File: config.mk
export PLATFORM = ihp-sg13g2
export DESIGN_NAME = cpu_step_sequencer
export DESIGN_NICKNAME = d
export VERILOG_FILES = /design/src/rtl/cpu_step_sequencer.sv
export SDC_FILE = /design/constraint.sdc
export NUM_CORES = 1
export LEC_CHECK = 0
export BUFFER_PORTS_ARGS = -buffer_cell sg13g2_buf_2
export CELL_PAD_IN_SITES_DETAIL_PLACEMENT = 0
export CELL_PAD_IN_SITES_GLOBAL_PLACEMENT = 1
export CORE_AREA = 18 18 81 84
export CTS_BUF_LIST = sg13g2_buf_8
export DETAILED_ROUTE_END_ITERATION = 6
export DIE_AREA = 0 0 99 102
export HOLD_SLACK_MARGIN = 0.12
export PLACE_DENSITY = 0.74
export SKIP_LAST_GASP = 1
export SYNTH_ARGS = -nofsm -noshare
export SYNTH_HDL_FRONTEND = slang
export SYNTH_SLANG_ARGS = --single-unit
File: constraint.sdc
create_clock -name clk -period 2.2 [get_ports clk]
set_input_delay 0.44 -clock clk [delete_from_list [all_inputs] [get_ports clk]]
set_output_delay 0.44 -clock clk [all_outputs]
set_load 0.02 [all_outputs]
File: src/rtl/cpu_step_sequencer.sv
// Multicycle control sequencer: decodes IR contents and drives datapath enables per step.
// Latency T0..done inclusive: LOAD/COPY/illegal 2, INV/FLP 3, binary/immediate 4 cycles.
// Flow control: run sampled only in IDLE and done cycles; run held high chains instructions.
//
// Ports:
//   clk, rst          clock, asynchronous active-high reset
//   run               request to execute one instruction
//   instr             IR contents (stable from T1 through the done cycle)
//   ir_in, ext        IR load, external bus drive
//   imm_en, imm       immediate bus drive and extended immediate value
//   rin, rout         register write / read addresses
//   enw, enr          register file write / read enables
//   ain, gin, gout    A load, G load, G bus drive
//   alu_op            ALU function select
//   busy, done        not-IDLE flag, final-step pulse
//   illegal           pulse on an undefined FN
//   step              current step number (0 while IDLE)
module cpu_step_sequencer #(
  parameter int DATA_W     = 10,
  parameter int RA_W       = 2,
  parameter int SIGNED_IMM = 0
) (
  input  logic              clk,
  input  logic              rst,
  input  logic              run,
  input  logic [DATA_W-1:0] instr,
  output logic              ir_in,
  output logic              ext,
  output logic              imm_en,
  output logic [DATA_W-1:0] imm,
  output logic [RA_W-1:0]   rin,
  output logic [RA_W-1:0]   rout,
  output logic              enw,
  output logic              enr,
  output logic              ain,
  output logic              gin,
  output logic              gout,
  output logic [3:0]        alu_op,
  output logic              busy,
  output logic              done,
  output logic              illegal,
  output logic [1:0]        step
);

  localparam int IMM_W = RA_W + 4;

  localparam logic [3:0] FN_LOAD = 4'd0;
  localparam logic [3:0] FN_COPY = 4'd1;
  localparam logic [3:0] FN_ADD  = 4'd2;
  localparam logic [3:0] FN_SUB  = 4'd3;
  localparam logic [3:0] FN_INV  = 4'd4;
  localparam logic [3:0] FN_FLP  = 4'd5;

  typedef enum logic [2:0] {
    S_IDLE,
    S_T0,
    S_T1,
    S_T2,
    S_T3
  } state_t;

  state_t r_state;
  state_t w_next;

  logic              w_m;
  logic              w_s;
  logic [RA_W-1:0]   w_rx;
  logic [RA_W-1:0]   w_ry;
  logic [3:0]        w_fn;
  logic [DATA_W-1:0] w_imm_ext;
  logic              w_is_unary;
  logic              w_is_illegal;
  logic              w_unused;

  assign w_m  = instr[DATA_W-1];
  assign w_s  = instr[DATA_W-2];
  assign w_rx = instr[2*RA_W+3:RA_W+4];
  assign w_ry = instr[RA_W+3:4];
  assign w_fn = instr[3:0];

  // Reserved instruction bits are deliberately ignored.
  assign w_unused = ^instr;

  generate
    if (SIGNED_IMM != 0) begin : g_sext
      assign w_imm_ext = {{(DATA_W-IMM_W){instr[IMM_W-1]}}, instr[IMM_W-1:0]};
    end else begin : g_zext
      assign w_imm_ext = {{(DATA_W-IMM_W){1'b0}}, instr[IMM_W-1:0]};
    end
  endgenerate

  assign w_is_unary   = (w_fn == FN_INV) || (w_fn == FN_FLP);
  assign w_is_illegal = (w_fn >= 4'd12);

  always_ff @(posedge clk or posedge rst) begin
    if (rst) begin
      r_state <= S_IDLE;
    end else begin
      r_state <= w_next;
    end
  end

  always_comb begin
    w_next  = r_state;
    ir_in   = 1'b0;
    ext     = 1'b0;
    imm_en  = 1'b0;
    imm     = '0;
    rin     = '0;
    rout    = '0;
    enw     = 1'b0;
    enr     = 1'b0;
    ain     = 1'b0;
    gin     = 1'b0;
    gout    = 1'b0;
    alu_op  = 4'd0;
    busy    = 1'b1;
    done    = 1'b0;
    illegal = 1'b0;
    step    = 2'd0;

    case (r_state)
      S_IDLE: begin
        busy = 1'b0;
        if (run) w_next = S_T0;
      end

      S_T0: begin
        ir_in  = 1'b1;
        ext    = 1'b1;
        w_next = S_T1;
      end

      S_T1: begin
        step = 2'd1;
        if (w_m) begin
          // Immediate ops: first operand rx into A.
          rout   = w_rx;
          enr    = 1'b1;
          ain    = 1'b1;
          w_next = S_T2;
        end else if (w_fn == FN_LOAD) begin
          ext  = 1'b1;
          rin  = w_rx;
          enw  = 1'b1;
          done = 1'b1;
        end else if (w_fn == FN_COPY) begin
          rout = w_ry;
          enr  = 1'b1;
          rin  = w_rx;
          enw  = 1'b1;
          done = 1'b1;
        end else if (w_is_unary) begin
          rout   = w_ry;
          enr    = 1'b1;
          gin    = 1'b1;
          alu_op = w_fn;
          w_next = S_T2;
        end else if (w_is_illegal) begin
          // Terminate without touching the datapath.
          illegal = 1'b1;
          done    = 1'b1;
        end else begin
          rout   = w_rx;
          enr    = 1'b1;
          ain    = 1'b1;
          w_next = S_T2;
        end
      end

      S_T2: begin
        step = 2'd2;
        if (w_m) begin
          imm_en = 1'b1;
          imm    = w_imm_ext;
          gin    = 1'b1;
          alu_op = w_s ? FN_SUB : FN_ADD;
          w_next = S_T3;
        end else if (w_is_unary) begin
          gout = 1'b1;
          rin  = w_rx;
          enw  = 1'b1;
          done = 1'b1;
        end else begin
          rout   = w_ry;
          enr    = 1'b1;
          gin    = 1'b1;
          alu_op = w_fn;
          w_next = S_T3;
        end
      end

      S_T3: begin
        step = 2'd3;
        gout = 1'b1;
        rin  = w_rx;
        enw  = 1'b1;
        done = 1'b1;
      end

      default: begin
        busy   = 1'b0;
        w_next = S_IDLE;
      end
    endcase

    // Every done cycle is also a handshake point for the next instruction.
    if (done) w_next = run ? S_T0 : S_IDLE;
  end

endmodule
-- Yosys cells after proc, flatten, opt, wreduce, memory -nomap -nowiden
Cells that the tools add are included.
W data, S select, Z words.
- register bits: 3
- input bits: 13
- output and inout bits: 31
- word-level logic and storage cells: 98
- order comparisons: 1
- equal/unequal tests: 13
- muxes and demuxes: 78
- reduce and logical (&&, ||, !) cells: 5
- operators by type and width (kind ; count):
    $mux W1 ; 38
    $mux W3 ; 9
    $mux W2 ; 12
    $mux W4 ; 6
    $pmux W3 S5 ; 1
    $mux W6 ; 2
    $ne A4 B4 Y1 const B ; 3
    $pmux W2 S3 ; 2
    $eq A4 B3 Y1 const B ; 2
    $pmux W1 S2 ; 4
    $pmux W4 S2 ; 1
    $eq A3 B2 Y1 const B ; 2
    $pmux W1 S3 ; 2
    $reduce_and A6 Y1 ; 1
    $ne A5 B5 Y1 const B ; 1
    $eq A4 B1 Y1 const B ; 1
    $ge A4 B4 Y1 const B ; 1
    $logic_not A4 Y1 ; 1
    $pmux W2 S2 ; 1
    $reduce_or A4 Y1 ; 1
    $eq A3 B1 Y1 const B ; 1
    $eq A3 B3 Y1 const B ; 1
    $logic_not A3 Y1 ; 1
    $ne A3 B3 Y1 const B ; 1
    other kinds (2) ; 2

-- Longest topological paths before layout
Gate-level depths: netlist of the first run.
- word-level depth: 9
- gate-level depth with buffers: 6
- mapped depth without buffers: 4

-- Least setup slack after synthesis of the first run
OpenSTA, ideal clock, no wires.
- path kind: input to output
- start: input port instr[9]
- end: output port rin[0]
- data arrival time: 1086 ps
- path slack: 674 ps
- stages on the path: 5
- buffers on the path: 1
- cells stage by stage: buf_16 or3_2 nor4_2 nor3_2 nor2b_1
- cells in the longest elaborated chain, start to end: 2
- elaborated cells between the ends (all ways): 3
- RTL lines (what ; RTL line ; source):
    from (decl) ; 26 ; input logic [DATA_W-1:0] instr,
    $mux W2 (on tied branches) ; 173, 136 ;
    $pmux W2 S3 (*) ; 122 ; case (r_state)
    to (decl) ; 31 ; output logic [RA_W-1:0] rin,
Mark *: on every way between the ends. The rest lies on a longest branch, timed or not.

-- Worst setup path in the final report of the first run
- start: input port instr[2]
- end: output port alu_op[0]
- cells in the longest elaborated chain, start to end: 7
- elaborated cells between the ends (all ways): 12
- RTL lines (what ; RTL line ; source):
    $eq A4 B3 Y1 ; 92 ; assign w_is_unary = (w_fn == FN_INV) || (w_fn == FN_FLP);
    $logic_or A1 B1 Y1 ; 92 ;
    $mux W4 ; 153 ; end else if (w_is_unary) begin
    $mux W4 ; 147 ; end else if (w_fn == FN_COPY) begin
    $mux W4 ; 142 ; end else if (w_fn == FN_LOAD) begin
    $mux W4 ; 136 ; if (w_m) begin
    $pmux W4 S2 (*) ; 122 ;
    to (decl) ; 38 ; output logic [3:0] alu_op,
Marks and branches as above.

==> results.ini, run 1 <==
[floorplan]
design.core.area_um2 = 4010
fp-row-count = 17
die_y_um = 102
fp.dieW_um = 99
dieArea_um2 = 10100
tap_cells = 0
start_util_pct = 26.7
pin_count = 44

[timing]
tightest_slew_ns = 0.229
setup_tns_ns = 0
slew_headroom_pct = 90.9
rsz0062_at_grt = false
setup_violations = 0
period_needed_ns = 1.65
skew_ns = 0.00154
slew_viol_final = 0
layout_setup_ws_ns = 0.551
fmaxAchievable_mhz = 607
fanout_violations = 0
hold_viol_final = 0
finalCritPeriodShare_pct = 74.9

[pwr]
total_power_uw = 667
p_leak_nw = 164
vdd_drop_max_uv = 1290
p_per_area_nw_per_um2 = 474

[worst_setup_path]
worst-setup-path-type = in2out
startpoint_type = input pin
rr_endpoint = r_state[0]
crit_path_start = instr[2]
worst_setup_path_end_kind = output pin
crit_arrival_ns = 1.21
reg2reg_depth = 5
r2r-start = r_state[2]
worstPathRequired_ns = 1.76
worstPathMaxFanout = 6
rrSetupSlack_ns = 1.06

[clocking]
clockRootBuffer = buf_8
post_cts_resized = 0
clk_latency_ns = 0.12
cts_tree = built
clk_path_buf_depth = 2
cts_made_buffers = 3
hold_buffers = 0
h-tree-depth = 1
cts_setup_buffers = 0
clk_pin_slew_ns = 0.02
cts.sinks = 3

[logic_synthesis]
synth_cell_types = 27
syn_area_um2 = 1070
ys_seq_area_share_pct = 13.7
syn_area_per_cell_um2 = 11.5
synth_seq_cells = 3
yosys_warnings = 1
syn_inst = 93

[placed_design]
preCtsSetupSlack_ns = 0.558
numPortBuffers = 39
dpl.hpwl_mm = 2.67
placed_cells = 131
gp_congestion = 0.567

[drt]
wl_per_cell_um = 22.9
routed_wl_mm = 3.10
avgViaCountPerCell = 5.29
drt-initial-drc-count = 69
ant_nets = 0
drc_errors = 0
dr_total_vias = 714
first_pass_iters = 4

[finish]
largest-register = r_state
nNetsFinal = 149
areaGrowthSynthToFinish_pct = 31.5
final_common_cell = buf_2
antennaDiodeCount = 0
drive_gt1_share_pct = 37.0
fin_cells = 135
largest_reg_flops = 3
reg_top3 = r_state: 3 flops
fillers = 297
final_cell_mix = buf_2, nor2_1, inv_1, nor3_1, buf_1

[status]
status = completed

[global_route]
grt_use_total_pct = 4.44
grt_overflow = 0
antenna_found_initial = 0
grt_max_degree = 8
grt_pass1_vias = 787
grt_pass1_wl_mm = 4.99

[worst_hold_path]
hp-class = reg2reg
worstHoldPathCells = 2
min_from = r_state[1]
hold_path_end = r_state[2]

[job]
drv_cap = 0

-- routing by layer --
layer / GRT usage [%] / routed length [um] / vias up
Metal1: - / - / 391
Metal4: 0 / 39 / 0
Metal2: 11.1 / 1650 / 317
Metal3: 7.02 / 1410 / 6
Metal5: 0 / 0 / -
-- critical path, stage by stage --
cell and delay [ns]:
buf_2 0.07, buf_1 0.14, inv_1 0.14, nor4_1 0.18
a221oi_1 0.07, nor2_1 0.07, buf_2 0.11
-- synthesized netlist by cell type --
cell      instances  area (um2)
nand2b_1          3        27.2
a21o_1            2        25.4
tielo             1        7.26
or3_2             1        14.5
xnor2_1           2        29.0
nand3_1           4        36.3
buf_4             2        29.0
buf_1             5        36.3
nand2_1           5        36.3
or2_1             3        27.2
nand3b_1          1        12.7
nor2b_1           2        18.1
and2_1            4        36.3
a221oi_1          2        29.0
a21oi_1           5        45.4
nor2_1           13        94.3
nor3_2            4        65.3
buf_16            1        45.4
buf_8             2        47.2
a22oi_1           1        10.8
nor4_1            4        43.5
dfrbpq_1          3         147
nor4_2            2        43.5
nand2b_2          1        14.5
inv_1             9        49.0
nor3_1            6        54.4
o21ai_1           5        45.4
-- cell families after synthesis --
logic type | share of synthesized area [%]
xor gates and xnor gates | 2.71
other | 0.678
and+or+nand+nor | 49.0
buffers and inverters | 19.3
AOI/OAI and AO/OA | 14.6
DFF | 13.7
-- where the power goes --
group          internal, mW  switching, mW
clock network         0.101         0.0271
registers             0.108         0.0267
logic                 0.155          0.250
-- how the worst max path moves through the flow --
stage	to	cells past startpoint	slack, ns
floorplan	rin[0]	5	0.67
detailed placement	rin[0]	6	0.56
global placement	rin[0]	6	0.57
CTS	alu_op[0]	7	0.56
global route	enr	6	0.47
finish	alu_op[0]	7	0.55
-- per-stage QoR --
stage	instance area (um2)	util [%]	hold slack [ns]
global route	1410	35.1	0.480
CTS	1410	35.1	0.430
finish	1410	35.1	0.437
floorplan	1090	-	0.421
detailed placement	1330	33.2	0.425
global placement	1330	33.2	0.442
-- area by class of cell --
class	count	area (um2)	area share (%)
inverters	9	49.0	3.48
multi-input cells	70	709	50.4
repair buffers	45	397	28.2
flip-flops and latches	3	147	10.4
tie cells	4	29.0	2.06
clock buffers	3	70.8	5.03
clock inverters	1	5.44	0.387
(Power assumes the default switching activity.)
==> run 2, diff against run 1 <==
--- a/config.mk
+++ b/config.mk
@@ -5,6 +5,7 @@
 export SDC_FILE = /design/constraint.sdc
 export NUM_CORES = 1
 export LEC_CHECK = 0
+export ABC_AREA = 1
 export BUFFER_PORTS_ARGS = -buffer_cell sg13g2_buf_2
 export CELL_PAD_IN_SITES_DETAIL_PLACEMENT = 0
 export CELL_PAD_IN_SITES_GLOBAL_PLACEMENT = 1
@@ -13,7 +14,7 @@
 export DETAILED_ROUTE_END_ITERATION = 6
 export DIE_AREA = 0 0 99 102
 export HOLD_SLACK_MARGIN = 0.12
-export PLACE_DENSITY = 0.74
+export PLACE_DENSITY = 0.67
 export SKIP_LAST_GASP = 1
 export SYNTH_ARGS = -nofsm -noshare
 export SYNTH_HDL_FRONTEND = slang
==> constraint.sdc (replaced) <==
create_clock -name clk -period 1.7 [get_ports clk]
set_input_delay 0.34 -clock clk [delete_from_list [all_inputs] [get_ports clk]]
set_output_delay 0.34 -clock clk [all_outputs]
set_load 0.02 [all_outputs]
==> results.ini, run 2 <==
[status]
status = completed

[pwr]
p_leak_nw = 178
vdd_drop_max_uv = 1940
total_power_uw = 753
p_per_area_nw_per_um2 = 621

[clocking]
cts.sinks = 3
h-tree-depth = 1
cts_setup_buffers = 0
post_cts_resized = 0
cts_made_buffers = 3
hold_buffers = 0
cts_tree = built
clk_path_buf_depth = 2
clk_pin_slew_ns = 0.02
clk_latency_ns = 0.12
clockRootBuffer = buf_8

[finish]
multi_input_area_um2 = 477
areaGrowthSynthToFinish_pct = 54.6
largest_reg_flops = 3
largest-register = r_state
reg_top3 = r_state: 3 flops
final_cell_mix = buf_2, inv_1, nand2_1, nor2_1
drive_gt1_share_pct = 34.4
nNetsFinal = 142
seq_area_um2 = 147
fillers = 299
antennaDiodeCount = 0
final_common_cell = buf_2

[worst_hold_path]
hp-class = reg2reg
min_from = r_state[1]
hold_path_end = r_state[0]
worstHoldPathCells = 4

[placed_design]
numPortBuffers = 39
dpl.hpwl_mm = 2.36
gp_congestion = 0.492

[timing]
skew_ns = 0.000360
slew_viol_final = 0
finalCritPeriodShare_pct = 89.4
setup_violations = 0
hold_viol_final = 0
fanout_violations = 0
fmaxAchievable_mhz = 658
hold_ws_ns = 0.420
period_needed_ns = 1.52
slew_headroom_pct = 90.6
rsz0062_at_grt = false
tightest_slew_ns = 0.235
setup_tns_ns = 0

[drt]
ant_nets = 0
routed_wl_mm = 2.64
dr_total_vias = 600
first_pass_iters = 4
drc_errors = 0
drt-initial-drc-count = 38
wl_per_cell_um = 20.6
avgViaCountPerCell = 4.69

[worst_setup_path]
rr_endpoint = r_state[0]
crit_top_cell = nand2_1
rrSetupSlack_ns = 0.50
startpoint_type = input pin
worstPathMaxFanout = 5
path_delay_family = simple AND/OR/NAND/NOR gates
crit_path_max_incr_delay_ns = 0.15
worst-path-buf-inv = 3
worst-setup-path-type = in2out
worstPathRequired_ns = 1.36
cp_cell_sequence = buf_2, nor2_1, nand3_1, inv_1, nand2_1, nand2_1, nand2_1, o21ai_1, buf_2
crit_arrival_ns = 1.18
critPathSlowestCell = nor2_1
r2r-start = r_state[2]
reg2reg_depth = 8
worst_setup_path_end_kind = output pin

[job]
drv_cap = 0

[logic_synthesis]
yosys_warnings = 1
syn_area_per_cell_um2 = 9.22
yosys-top-cells-area = dfrbpq_1, inv_1, nand2_1, nor2_1, nand3_1
syn_area_um2 = 784
syn_inst = 85
synth-xor-area-share_pct = 0
synth_comb_area_leader = simple AND/OR/NAND/NOR gates
yosys.area.top_type = dfrbpq_1
yosys.area_share.simple_pct = 47.0
synth_mux_area_share_pct = 0
synth_cell_types = 17
synth_seq_cells = 3
yosysMostFrequentCell = inv_1
synthTopCellsByCount = inv_1, nand2_1, nor2_1, nand3_1, o21ai_1
synth_compound_area_share_pct = 13.9
yosys.area.top_type_share_pct = 18.8
synth_ff_type = dfrbpq_1
ys_seq_area_share_pct = 18.8

[floorplan]
dieArea_um2 = 10100
design.core.area_um2 = 4010
start_util_pct = 19.5
tap_cells = 0
die_y_um = 102
pin_count = 44
fp-row-count = 17
fp.dieW_um = 99

[global_route]
grt_overflow = 0
grt_pass1_wl_mm = 4.20
antenna_found_initial = 0
grt_pass1_vias = 619
grt_use_total_pct = 3.86
grt_max_degree = 9

==> run 2: cell count changes after synthesis, sizes merged, moves of 3 or more <==
cell    delta
and2       -4
buf        -5
inv       +11
nand2      +9
nand2b     -3
nand3      +3
nor3       -6
nor4       -6
or2        -3
==> run 2: logic make-up (layout without fill, tap and decap cells) <==
| logic type | Yosys count | after routing |
|---|---|---|
| other | 1 | 4 |
| buffers and inverters | 25 | 65 |
| DFF | 3 | 3 |
| and+or+nand+nor | 44 | 44 |
| AOI/OAI and AO/OA | 12 | 12 |
==> run 2: cell type report <==
class	count	share of cell area [%]
tie	4	2.40
clock inverter	1	0.449
sequential	3	12.1
inverter	20	9.43
timing repair buffer	41	30.4
clock buffer	3	5.84
multi-input combinational	56	39.4
==> run 2: how the worst max path moves through the flow <==
stage | from | to | slack [ns] | cells after the start
6_report | instr[3] | alu_op[0] | 0.18 | 9
5_1_grt | instr[3] | alu_op[0] | 0.04 | 9
4_1_cts | instr[3] | alu_op[0] | 0.17 | 9
3_5_place_dp | instr[3] | alu_op[0] | 0.17 | 9
3_3_place_gp | instr[3] | alu_op[0] | 0.19 | 9
2_1_floorplan | instr[3] | ext | 0.36 | 3
==> run 2: worst register-to-register path: cells and delay by family (launching register included) <==
kind / cells / stage delay [ns]
buf+inv: 2 / 0.21
flops: 1 / 0.20
simple gates: 6 / 0.66
==> run 2: through the flow <==
| step | area [um2] | instances | setup slack (ns) | util, % |
|---|---|---|---|---|
| floorplan | 806 | 88 | 0.355 | - |
| global placement | 1140 | 124 | 0.193 | 28.3 |
| detailed placement | 1140 | 124 | 0.174 | 28.3 |
| CTS | 1210 | 128 | 0.166 | 30.2 |
| global route | 1210 | 128 | 0.0428 | 30.2 |
| finish | 1210 | 128 | 0.180 | 30.2 |
==> run 2: report_power, final <==
part / total [mW] / internal [mW] / switching, mW
clock: 0.162 / 0.131 / 0.0314
combinational: 0.429 / 0.158 / 0.270
sequential: 0.162 / 0.139 / 0.0227
==> run 2: per-layer routing <==
layer | vias up | global-route usage (%) | routed length, um
Metal1 | 343 | - | -
Metal2 | 253 | 9.92 | 1490
Metal3 | 4 | 5.91 | 1140
Metal4 | 0 | 0 | 4
Metal5 | - | 0 | 0
==> run 3, diff against run 2 <==
==> constraint.sdc (replaced) <==
create_clock -name clk -period 1.7 [get_ports clk]
set_input_delay 0 -clock clk [delete_from_list [all_inputs] [get_ports clk]]
set_output_delay 0 -clock clk [all_outputs]
set_load 0.02 [all_outputs]
==> results.ini, run 3 (synthesized netlist as in run 2, its figures left out) <==
[status]
status = completed

[worst_setup_path]
startpoint_type = flip-flop
crit_path_start = r_state[1]
critPathSlowestCell = nand4_1
worst_setup_path_end_kind = output pin
r2r-start = r_state[1]
rr_endpoint = r_state[0]
reg2reg_depth = 6
rrSetupSlack_ns = 0.47
worstPathRequired_ns = 1.70
crit_arrival_ns = 1.28
cp_cell_sequence = inv_4, nor3_2, nand4_1, o21ai_1, buf_2
crit_path_max_incr_delay_ns = 0.34
worst-setup-path-type = reg2out
worstPathMaxFanout = 8

[pwr]
p_leak_nw = 177
swShare_pct = 43.7
internal_power_uw = 428
clockPowerShare_pct = 21.6
p_switching_uw = 332
p_per_area_nw_per_um2 = 631
power_frac_seq_pct = 21.0
vdd_drop_max_uv = 2380
p_comb_share_pct = 57.4

[placed_design]
numPortBuffers = 39
dpl.hpwl_mm = 2.39
preCtsSetupSlack_ns = 0.486
gp_congestion = 0.506

[floorplan]
dieArea_um2 = 10100
fp-row-count = 17
die_y_um = 102
pin_count = 44
start_util_pct = 19.5
fp.dieW_um = 99
design.core.area_um2 = 4010
tap_cells = 0

[timing]
period_needed_ns = 1.28
hold_ws_ns = 0.126
hold_viol_final = 0
finalCritPeriodShare_pct = 75.2
layout_setup_ws_ns = 0.422
skew_ns = 0.000134
slew_headroom_pct = 87.4
slew_viol_final = 0
setup_violations = 0
fanout_violations = 0
rsz0062_at_grt = false
setup_tns_ns = 0
fmaxAchievable_mhz = 783
tightest_slew_ns = 0.317

[finish]
largest_reg_flops = 3
areaGrowthSynthToFinish_pct = 53.7
final_common_cell = buf_2
antennaDiodeCount = 0
drive_gt1_share_pct = 34.6
reg_top3 = r_state: 3 flops
final_cell_mix = buf_2, inv_1, nand2_1, nor2_1
largest-register = r_state
nNetsFinal = 141

[job]
drv_cap = 0

[drt]
drc_errors = 0
first_pass_iters = 3
ant_nets = 0
wl_per_cell_um = 21.0
drt-initial-drc-count = 41
avgViaCountPerCell = 4.63
dr_total_vias = 588
routed_wl_mm = 2.66

[clocking]
clk_pin_slew_ns = 0.02
hold_buffers = 0
cts.sinks = 3
cts_tree = built
clk_latency_ns = 0.12
clockRootBuffer = buf_8
clk_path_buf_depth = 2
post_cts_resized = 0
cts_setup_buffers = 0
h-tree-depth = 1
cts_made_buffers = 3

[global_route]
grt_pass1_vias = 673
grt_max_degree = 9
grt_use_total_pct = 3.97
grt_overflow = 0
grt_pass1_wl_mm = 4.41
antenna_found_initial = 0

[worst_hold_path]
hp-class = in2async

[run 3: worst max-delay path: cells and delay by family (launching register included)]
kind,cells,cell delay [ns]
buffers and inverters,2,0.18
AO/OA/AOI/OAI,1,0.20
flip-flops,1,0.22
AND/OR/NAND/NOR,2,0.54
[run 3: power groups by stage]
stage | registers [mW] | logic, mW | clock network (mW)
after detailed placement | 0.160 | 0.441 | 0
after global placement | 0.158 | 0.439 | 0
after global routing | 0.163 | 0.488 | 0.175
after floorplan | 0.157 | 0.267 | 0
after CTS | 0.159 | 0.442 | 0.166
final | 0.160 | 0.436 | 0.164
[run 3: metal layers]
layer	vias to the layer above	GRT usage (%)	wire [um]	part of all wire, %
Metal1	343	-	-	-
Metal3	0	5.87	1140	43
Metal5	-	0	0	0
Metal2	245	10.5	1530	57
Metal4	0	0	0	0
[run 3: final cells by class]
type,count,area (um2)
inverter,20,114
multi-input combinational,56,477
timing repair buffer,40,361
tie,4,29.0
clock inverter,1,5.44
clock buffer,3,70.8
fill,304,2810
sequential,3,147
[run 3: how the worst max path moves through the flow]
stage	endpoint	slack [ns]
after floorplan	r_state[0]	0.59
after global placement	r_state[0]	0.58
after detailed placement	r_state[0]	0.49
after CTS	ext	0.45
after global routing	ext	0.30
final	ext	0.42
[run 3: per-stage QoR]
step / total power, mW / utilization (%) / std cells / instance area (um2)
2_1_floorplan: 0.423 / - / 88 / 806
3_3_place_gp: 0.598 / 28.1 / 123 / 1130
3_5_place_dp: 0.601 / 28.1 / 123 / 1130
4_1_cts: 0.767 / 30.0 / 127 / 1200
5_1_grt: 0.825 / 30.0 / 127 / 1200
6_report: 0.760 / 30.0 / 127 / 1200
